`config.mk`:
```
export PLATFORM = asap7
export DESIGN_NAME = pc_sched
export DESIGN_NICKNAME = d
export VERILOG_FILES = /design/src/rtl/pc_sched.sv
export SDC_FILE = /design/constraint.sdc
export NUM_CORES = 1
export LEC_CHECK = 0
export ABC_AREA = 1
export BUFFER_PORTS_ARGS = -buffer_cell BUFx2_ASAP7_75t_R
export CORE_ASPECT_RATIO = 0.9
export CORE_MARGIN = 1
export CORE_UTILIZATION = 45
export CORNER = TC
export CTS_BUF_LIST = BUFx2_ASAP7_75t_R BUFx4_ASAP7_75t_R BUFx8_ASAP7_75t_R
export DETAILED_ROUTE_END_ITERATION = 16
export HOLD_SLACK_MARGIN = 3.0
export MAX_ROUTING_LAYER = M5
export PLACE_DENSITY = 0.76
export SLEW_MARGIN = 20
export SYNTH_ARGS = -nofsm -noshare
export SYNTH_HDL_FRONTEND = slang
export SYNTH_SLANG_ARGS = --single-unit
```
`constraint.sdc`:
```
# times in ps, capacitances in fF
create_clock -name clk -period 290 [get_ports clk]
set_clock_uncertainty 15 [all_clocks]
set_input_delay 87 -clock clk [delete_from_list [all_inputs] [get_ports clk]]
set_output_delay 87 -clock clk [all_outputs]
set_load 10 [all_outputs]
```
`src/rtl/pc_sched.sv`:
```
// pc_sched: PC/IF_ID scheduling with redirect, load-use stall, exception and interrupt trap control.
// Define PC_SCHED_IRQ_EDGE_EN for rising-edge irq detection; level-sensitive otherwise.
module pc_sched #(
  parameter int STALL_CYCLES = 1
) (
  input  logic       clk,
  input  logic       rst_n,
  input  logic       branch_taken,
  input  logic       jump,
  input  logic       jr,
  input  logic       load_use,
  input  logic       irq,
  input  logic       exception,
  input  logic       eret,
  output logic       PC_IF_ID_Write,
  output logic [2:0] select_PC_next,
  output logic [1:0] status,
  output logic       kernel,
  output logic       irq_pending,
  output logic [7:0] trap_count
);
  typedef enum logic {RUN, STALL} state_t;
  state_t     state_q, state_d;
  logic [2:0] cnt_q, cnt_d;
  logic       kernel_q, kernel_d, pend_q, pend_d;
  logic [7:0] trap_q, trap_d;
  logic       irq_evt, run, redirect, take, trap, stall_go;
`ifdef PC_SCHED_IRQ_EDGE_EN
  logic irq_d1_q;
  always_ff @(posedge clk or negedge rst_n)
    if (!rst_n) irq_d1_q <= 1'b0;
    else        irq_d1_q <= irq;
  assign irq_evt = irq & ~irq_d1_q;
`else
  assign irq_evt = irq;
`endif
  always_comb begin
    run            = state_q == RUN;
    redirect       = branch_taken | jump | jr;
    take           = run & pend_q & ~kernel_q & ~exception & ~redirect;
    trap           = exception | take;
    stall_go       = run & ~trap & ~redirect & load_use & (STALL_CYCLES > 1);
    PC_IF_ID_Write = ~rst_n | exception | (run & (take | redirect | ~load_use));
    select_PC_next = (~rst_n | ~run | trap) ? 3'b000 :
                     branch_taken ? 3'b100 : jump ? 3'b010 : jr ? 3'b001 : 3'b000;
    status         = rst_n ? {take, exception} : 2'b00;
    state_d        = exception ? RUN : stall_go ? STALL : (!run && cnt_q == 3'd0) ? RUN : state_q;
    cnt_d          = exception ? 3'd0 : stall_go ? 3'(STALL_CYCLES - 2) :
                     (!run && cnt_q != 3'd0) ? cnt_q - 3'd1 : cnt_q;
    // eret only travels with jr, so it is honoured exactly when that redirect is
    kernel_d       = trap | (kernel_q & ~(run & eret));
    pend_d         = irq_evt | (pend_q & ~take);
    trap_d         = (trap && trap_q != 8'hff) ? trap_q + 8'd1 : trap_q;
  end
  always_ff @(posedge clk or negedge rst_n)
    if (!rst_n) begin
      state_q  <= RUN;
      cnt_q    <= 3'd0;
      kernel_q <= 1'b0;
      pend_q   <= 1'b0;
      trap_q   <= 8'd0;
    end else begin
      state_q  <= state_d;
      cnt_q    <= cnt_d;
      kernel_q <= kernel_d;
      pend_q   <= pend_d;
      trap_q   <= trap_d;
    end
  assign kernel      = kernel_q;
  assign irq_pending = pend_q;
  assign trap_count  = trap_q;
endmodule

```
### Yosys cells after proc, flatten, opt, wreduce, memory -nomap -nowiden

Cells that the tools add are included.

| operators by class | value |
|---|---|
| bitwise logic cells | 27 |
| multiplexer cells | 9 |
| $mul | 0 |
| order comparisons | 0 |
| reductions and logical operators | 7 |
| divide/modulo/power cells | 0 |
| equality and inequality tests | 1 |
| shift operators | 0 |
| $add $sub $neg | 2 |

Operators by type and width:

| cell | count |
|---|---|
| 2-to-1 mux 3 bit | 4 |
| bitwise OR 1 bit | 11 |
| adder 8 x 1 -> 8 bit, second input constant | 1 |
| AND 1 bit | 8 |
| inequality test 8 bit, second input constant | 1 |
| NOT 1 bit | 8 |
| 2-to-1 mux 2 bit | 2 |
| nonzero test 2 bit | 2 |
| logical AND 1 bit | 3 |
| zero test 3 bit | 1 |
| 2-to-1 mux 1 bit | 3 |
| nonzero test 3 bit | 1 |
| subtractor 3 x 1 -> 3 bit, second input constant | 1 |

| word-level totals | value |
|---|---|
| register bits | 14 |
| latch bits | 0 |
| bits in read-only memories | 0 |
| output and inout bits | 16 |
| memories kept | 0 |
| memory bits (writable) | 0 |

### Longest topological paths before layout

Gate-level depths: netlist of the first run.

| depth | value |
|---|---|
| depth after elaboration | 9 |
| depth in mapped cells | 8 |

### Worst setup path before layout of the first run

OpenSTA, ideal clock, no wires.

| timing | value |
|---|---|
| path kind | register -> output |
| start | register kernel_q, in the netlist kernel |
| end | output port PC_IF_ID_Write |
| stages on the path, launching flop included | 7 |
| setup slack | -44.3 ps |
| arrival | 232.3 ps |
| path through | DFFASRHQNx1 > INVx3 > NOR2x2 > AOI21x1 > BUFx6f > NAND2x1 > OR3x1 |

| between the ends | value |
|---|---|
| word-level cells in the longest chain between the ends | 8 |

RTL lines:

| what | line | text |
|---|---|---|
| from (decl) | 25 | `logic kernel_q, kernel_d, pend_q, pend_d;` |
| from (signal assigned) | 65 | `kernel_q <= kernel_d;` |
| NOT 1 bit | 40 | `take = run & pend_q & ~kernel_q & ~exception & ~redirect;` |
| AND 1 bit (3 in a row) | 40 |  |
| bitwise OR 1 bit (2 in a row) | 43 | `PC_IF_ID_Write = ~rst_n \| exception \| (run & (take \| redirect \| ~load_use));` |
| AND 1 bit | 43 |  |
| bitwise OR 1 bit | 43 |  |
| to (decl) | 15 | `output logic PC_IF_ID_Write,` |

Every way passes these cells.

### Final worst setup path of the first run

Ends and elaborated chain as after synthesis.

==> results of run 1 <==
==> cells by family after synthesis <==
family,synth area share
xor+xnor,0.0944
simple gates,0.345
buf+inv,0.0915
flops,0.366
compound gates,0.0986
other cells,0.00423
==> per-stage QoR <==
stage	utilization	setup slack, ps	setup TNS, ps	area (µm²)
finish	0.702	-46.1	-179	15.2
global route	0.702	-51.7	-204	15.2
CTS	0.689	-49.0	-189	14.9
detailed placement	0.653	-47.6	-187	14.2
global placement	0.653	-43.0	-164	14.2
floorplan	-	-34.1	-88.9	10.8
==> power by group through the flow <==
| stage | logic, W | clock network [W] | registers [W] |
|---|---|---|---|
| finish | 0.000188 | 0.0000240 | 0.0000744 |
| floorplan | 0.000138 | 0 | 0.0000812 |
| global route | 0.000194 | 0.0000256 | 0.0000753 |
| detailed placement | 0.000171 | 0 | 0.0000814 |
| CTS | 0.000178 | 0.0000241 | 0.0000787 |
| global placement | 0.000170 | 0 | 0.0000806 |
==> worst max path at each step <==
| stage | startpoint | to | slack, ps | depth (start not counted) |
|---|---|---|---|---|
| 2_1_floorplan | kernel | PC_IF_ID_Write | -34 | 6 |
| 4_1_cts | kernel | PC_IF_ID_Write | -49 | 6 |
| 3_5_place_dp | jr | PC_IF_ID_Write | -48 | 6 |
| 3_3_place_gp | jr | PC_IF_ID_Write | -43 | 6 |
| 6_report | kernel | PC_IF_ID_Write | -46 | 6 |
| 5_1_grt | kernel | PC_IF_ID_Write | -52 | 6 |
==> critical path: stages, from the launching register on <==
cell and delay [ps]:
DFFASRHQNx1 70, INVx3 16, NOR2x2 12, AOI21x1 25
NAND2x2 13, OR3x2 34, BUFx6f 23
==> sequential cells by signal, indices dropped and copies added, names as in the netlist <==
| signal | flops |
|---|---|
| kernel | 1 |
| irq_pending | 1 |
| trap_count | 8 |
==> cells in the final DEF (no fill, tap or decap), types with 2 or more instances in the layout <==
| cell | n |
|---|---|
| NOR3x1 | 5 |
| INVx1 | 13 |
| XOR2x2 | 4 |
| INVx2 | 3 |
| BUFx6f | 5 |
| DFFASRHQNx1 | 10 |
| BUFx2 | 20 |
| BUFx3 | 16 |
| AND2x2 | 2 |
| AOI21x1 | 3 |
| NAND2x1 | 3 |
| NOR2x2 | 5 |
| NAND2x2 | 4 |
| NOR2x1 | 6 |
| OAI21x1 | 5 |
| TIEHIx1 | 10 |
==> layer usage <==
metal / vias to the layer above / track usage / part of all wire
M1: 311 / - / -
M2: 418 / 0.103 / 0.37
M3: 36 / 0.105 / 0.49
M4: 27 / 0.0209 / 0.037
M5: 0 / 0.0413 / 0.11
M6: 0 / - / 0
M7: - / - / 0
==> timing repair <==
action	in CTS	in global routing
endpoints found under the setup margin	7	8
resized for setup	17	1
setup buffers	2	3
hold buffers	0	0
pin swaps	5	4
cloned	0	0
==> layout make-up <==
| class | instances | area, µm² | area share |
|---|---|---|---|
| multi-input cells | 45 | 5.66 | 0.372 |
| flip-flops and latches | 10 | 3.79 | 0.249 |
| repair buffers | 38 | 3.37 | 0.221 |
| well taps | 32 | 0.933 | 0.0613 |
| inverters | 17 | 0.816 | 0.0536 |
| tie cells | 10 | 0.437 | 0.0287 |
| clock buffers | 3 | 0.219 | 0.0144 |
==> impl_metrics.py, run 1 <==
metrics = {
    "floorplan": {
        "start_util": 0.477,
        "dieArea_um2": 46.2,
        "die_y_um": 6.55,
        "die_width_um": 7.06,
        "pin_count": 25,
        "rows": 16,
        "core_area_um2": 21.7,
    },
    "worst_hold_path": {
        "worstHoldStart": "eret",
        "hold_end": "kernel",
        "whs_path_depth": 2,
        "min_path_type": "input port to flop",
    },
    "synth": {
        "syn-cell-area_um2": 10.4,
        "synth_cells": 74,
        "ys_warn_count": 1,
        "yosysTopAreaCellShare": 0.366,
        "ys_seq_elements": 10,
        "syn_avg_cell_area_um2": 0.140,
        "synth_most_common_cell": "INVx1",
        "ys_seq_area_frac": 0.366,
        "ys_top_cells_by_count": "INVx1, DFFASRHQNx1, NOR2x1",
        "yosysTopAreaCell": "DFFASRHQNx1",
        "synth_cell_type_count": 22,
        "synthArstFlopShare": 1.00,
        "yosys-top-cells-area": "DFFASRHQNx1, NOR3x1, NOR2x2",
        "synth_top_flop_cell": "DFFASRHQNx1",
    },
    "placement": {
        "dp_hpwl_um": 164,
        "port_buffers": 24,
        "dp.cells": 147,
        "gp_congestion": 0.519,
    },
    "timing": {
        "hold_viol_final": 0,
        "tightest_slew_ps": 51.0,
        "slew_headroom": 0.841,
        "finalSetupViolCount": 5,
        "rsz0062_at_grt": "yes",
        "slew_violations": 0,
        "hold_ws_ps": 41.0,
        "period_share": 1.16,
        "period_minus_slack_ps": 336,
        "fmaxAchievable_mhz": 2980,
        "fin_ws_ps": -46.1,
    },
    "detailed_routing": {
        "postRouteAntennaNets": 0,
        "drtPass1Iterations": 2,
        "detail_route.vias_per_cell": 5.11,
        "m4WireLength_um": 7,
        "drc_errors": 0,
        "num_vias": 792,
        "dr.first_iter.drc_count": 21,
        "wl_m2_um": 69,
        "routed_wirelength_um": 189,
        "avgRoutedWirePerCell_um": 1.22,
        "m3_length_um": 92,
    },
    "power": {
        "p_total_w": 0.000286,
        "swShare": 0.517,
        "clkPwrFrac": 0.084,
        "combinationalPowerShare": 0.656,
        "power_density_nw_per_um2": 18800,
        "p_seq_frac": 0.260,
        "power_switching_w": 0.000148,
        "p_int_w": 0.000138,
        "power_leakage_nw": 11.9,
        "irDropWorstVdd_v": 0.00966,
    },
    "finish": {
        "n_antenna_cell": 0,
        "finalNonFillerCells": 155,
        "nets": 134,
        "drive_above_1_share": 0.512,
        "area_growth_pct": 47.0,
        "fillers": 120,
    },
    "clocking": {
        "clkTransAtPathRegs_ps": 19,
        "cts-root-buf": "BUFx2",
        "tritoncts": "done",
        "clock-sinks": 10,
        "h-tree-depth": 1,
        "cts_buffers": 3,
        "cts_buffer_depth": 2,
        "clk_latency_ps": 39,
    },
    "setup_path": {
        "critPathLaunchType": "flop",
        "worstPathArrival_ps": 234,
        "r2r_start": "kernel",
        "r2r_cells": 9,
        "critical_path_peak_fanout": 3,
        "required_ps": 188,
        "reg2reg_slack_ps": 14,
        "cp-end-kind": "output pin",
        "worst-setup-path-type": "flop to output pin",
        "rr_endpoint": "trap_count[6]",
    },
    "global_route": {
        "grt_overflow": 0,
        "grtUsageTotal": 0.0711,
        "grt_pass1_vias": 764,
        "grt_first_pass_wirelength_um": 316,
        "grt_max_degree": 8,
    },
    "outcome": {
        "violations": "negative setup slack",
        "status": "finished with violations",
    },
    "job": {
        "cap_violations": 0,
    },
}
(Power assumes the default switching activity.)
==> run 2, diff against run 1 <==
--- a/config.mk
+++ b/config.mk
@@ -9,13 +9,13 @@
 export BUFFER_PORTS_ARGS = -buffer_cell BUFx2_ASAP7_75t_R
 export CORE_ASPECT_RATIO = 0.9
 export CORE_MARGIN = 1
-export CORE_UTILIZATION = 45
+export CORE_UTILIZATION = 30
 export CORNER = TC
 export CTS_BUF_LIST = BUFx2_ASAP7_75t_R BUFx4_ASAP7_75t_R BUFx8_ASAP7_75t_R
 export DETAILED_ROUTE_END_ITERATION = 16
 export HOLD_SLACK_MARGIN = 3.0
 export MAX_ROUTING_LAYER = M5
-export PLACE_DENSITY = 0.76
+export PLACE_DENSITY = 0.57
 export SLEW_MARGIN = 20
 export SYNTH_ARGS = -nofsm -noshare
 export SYNTH_HDL_FRONTEND = slang
==> run 2 against run 1 <==
The run still ends with negative setup slack unresolved. Worst hold slack gained 0.42 ps. Die area grew 34%. Register-to-register slack gained 20 ps. First-iteration DRC count is the same. Clock-buffer cell count grew 1. Power grew 7.7%. Combinational power grew 5%. Global-route usage shrank 1.2 points. Flip-flop and latch count is the same. Critical path depth is the same. Setup slack gained 0.36 ps. Critical endpoint unchanged. Largest cell class unchanged.
==> impl_metrics.py, run 2 (same netlist as run 1, synthesis figures left out) <==
metrics = {
    "outcome": {
        "status": "finished with violations",
        "violations": "negative setup slack",
    },
    "power": {
        "swShare": 0.491,
        "combinationalPowerShare": 0.644,
        "power_density_nw_per_um2": 19100,
        "irDropWorstVdd_v": 0.00516,
        "power_leakage_nw": 13.0,
        "p_seq_frac": 0.238,
        "clkPwrFrac": 0.119,
        "p_int_w": 0.000157,
        "power_switching_w": 0.000151,
    },
    "detailed_routing": {
        "drc_errors": 0,
        "detail_route.vias_per_cell": 4.58,
        "drtPass1Iterations": 4,
        "dr.first_iter.drc_count": 21,
        "num_vias": 774,
        "postRouteAntennaNets": 0,
        "routed_wirelength_um": 199,
        "avgRoutedWirePerCell_um": 1.18,
    },
    "finish": {
        "nets": 139,
        "n_antenna_cell": 0,
        "fillers": 186,
        "fin_area_um2": 16.1,
        "drive_above_1_share": 0.535,
        "largest_reg_flops": 8,
        "layout.cells.most_common_list": "BUFx3, BUFx2, INVx1",
        "multiInputGateArea_um2": 5.66,
        "ff_latch_area_um2": 3.79,
        "area_growth_pct": 55.9,
        "final_common_cell": "BUFx3",
        "finalNonFillerCells": 169,
    },
    "placement": {
        "gp_congestion": 0.487,
        "dp.cells": 155,
        "placed_cell_area_um2": 14.4,
        "port_buffers": 24,
        "dp_hpwl_um": 168,
        "post-place-ws_ps": -44.2,
    },
    "job": {
        "cap_violations": 0,
    },
    "floorplan": {
        "core_area_um2": 33.2,
        "die_width_um": 8.19,
        "rows": 20,
        "start_util": 0.311,
        "dieArea_um2": 62.0,
        "die_y_um": 7.57,
        "pin_count": 25,
    },
    "global_route": {
        "grt_overflow": 0,
        "grtUsageTotal": 0.0590,
        "grt_max_degree": 9,
        "grt_first_pass_wirelength_um": 357,
        "grt_pass1_vias": 822,
    },
    "timing": {
        "period_minus_slack_ps": 336,
        "hold_ws_ps": 41.4,
        "fmaxAchievable_mhz": 2980,
        "slew_violations": 0,
        "fin_ws_ps": -45.7,
        "fin_tns_setup_ps": -174,
        "slew_headroom": 0.840,
        "period_share": 1.16,
        "rsz0062_at_grt": "yes",
        "tightest_slew_ps": 51.1,
        "hold_viol_final": 0,
        "finalSetupViolCount": 5,
    },
    "clocking": {
        "cts-root-buf": "BUFx2",
        "h-tree-depth": 1,
        "clkTransAtPathRegs_ps": 20,
        "tritoncts": "done",
        "cts_hold_buf": 0,
        "clk_latency_ps": 40,
        "cts_buffer_depth": 2,
        "cts_buffers": 3,
        "clock-sinks": 10,
    },
    "setup_path": {
        "critPathLaunchType": "flop",
        "worstPathArrival_ps": 234,
        "worst-setup-path-type": "flop to output pin",
        "cp-end-kind": "output pin",
        "critical_path_peak_fanout": 3,
        "cp_cell_sequence": "INVx3, NOR2x2, AOI21x1, NAND2x2, OR3x2, BUFx6f",
        "r2r_cells": 7,
        "required_ps": 188,
        "crit_slowest_cell": "DFFASRHQNx1",
        "max_stage_delay_ps": 70,
    },
    "worst_hold_path": {
        "whs_path_depth": 2,
        "min_path_type": "input port to flop",
    },
}
## run 2: changes by cell type in the layout (fill, tap and decap cells not counted), sizes merged
cell,previous run,this run
BUF,41,47
## run 2: area by class of cell
type | count | area share
clock buffer | 4 | 0.0244
inverter | 17 | 0.0506
multi-input combinational | 45 | 0.350
sequential | 10 | 0.235
tap | 40 | 0.0723
tie | 10 | 0.0271
timing repair buffer | 43 | 0.240
## run 2: timing repair
action | CTS | global route
gates resized for setup | 18 | 1
setup buffers | 4 | 6
endpoints found under the setup margin | 10 | 8
pin swaps | 3 | 3
## run 2: worst paths after layout
check                           slack (ps)     startpoint        endpoint
worst max-delay path                   -46         kernel  PC_IF_ID_Write
worst min-delay path                    41           eret          kernel
worst max register to register          35  trap_count[1]   trap_count[0]
worst min register to register          47  trap_count[7]   trap_count[7]
max in group asynchronous              191          rst_n   trap_count[5]
min in group asynchronous               44          rst_n     irq_pending
## run 2: metal layers
| metal | wire length, µm | GRT usage |
|---|---|---|
| M2 | 70 | 0.0848 |
| M3 | 96 | 0.0893 |
| M4 | 13 | 0.0213 |
| M5 | 19 | 0.0279 |
| M6 | 0 | - |
| M7 | 0 | - |
## run 2: power groups by stage
stage          Sequential (W)  Combinational (W)  Clock (W)
4_1_cts             0.0000763           0.000184  0.0000372
6_report            0.0000733           0.000198  0.0000366
2_1_floorplan       0.0000812           0.000138          0
3_5_place_dp        0.0000839           0.000167          0
5_1_grt             0.0000746           0.000205  0.0000390
3_3_place_gp        0.0000831           0.000166          0
## run 2: critical path: cells and delay by family (launching register included)
family,cells,cell delay (ps)
buffers and inverters,2,39
AND/OR/NAND/NOR,3,58
flip-flops,1,70
AO/OA/AOI/OAI,1,24
## run 2: metrics by stage
step,utilization,total power (W)
CTS,0.469,0.000297
finish,0.486,0.000308
detailed placement,0.435,0.000251
global placement,0.435,0.000249
global route,0.486,0.000318
floorplan,-,0.000219
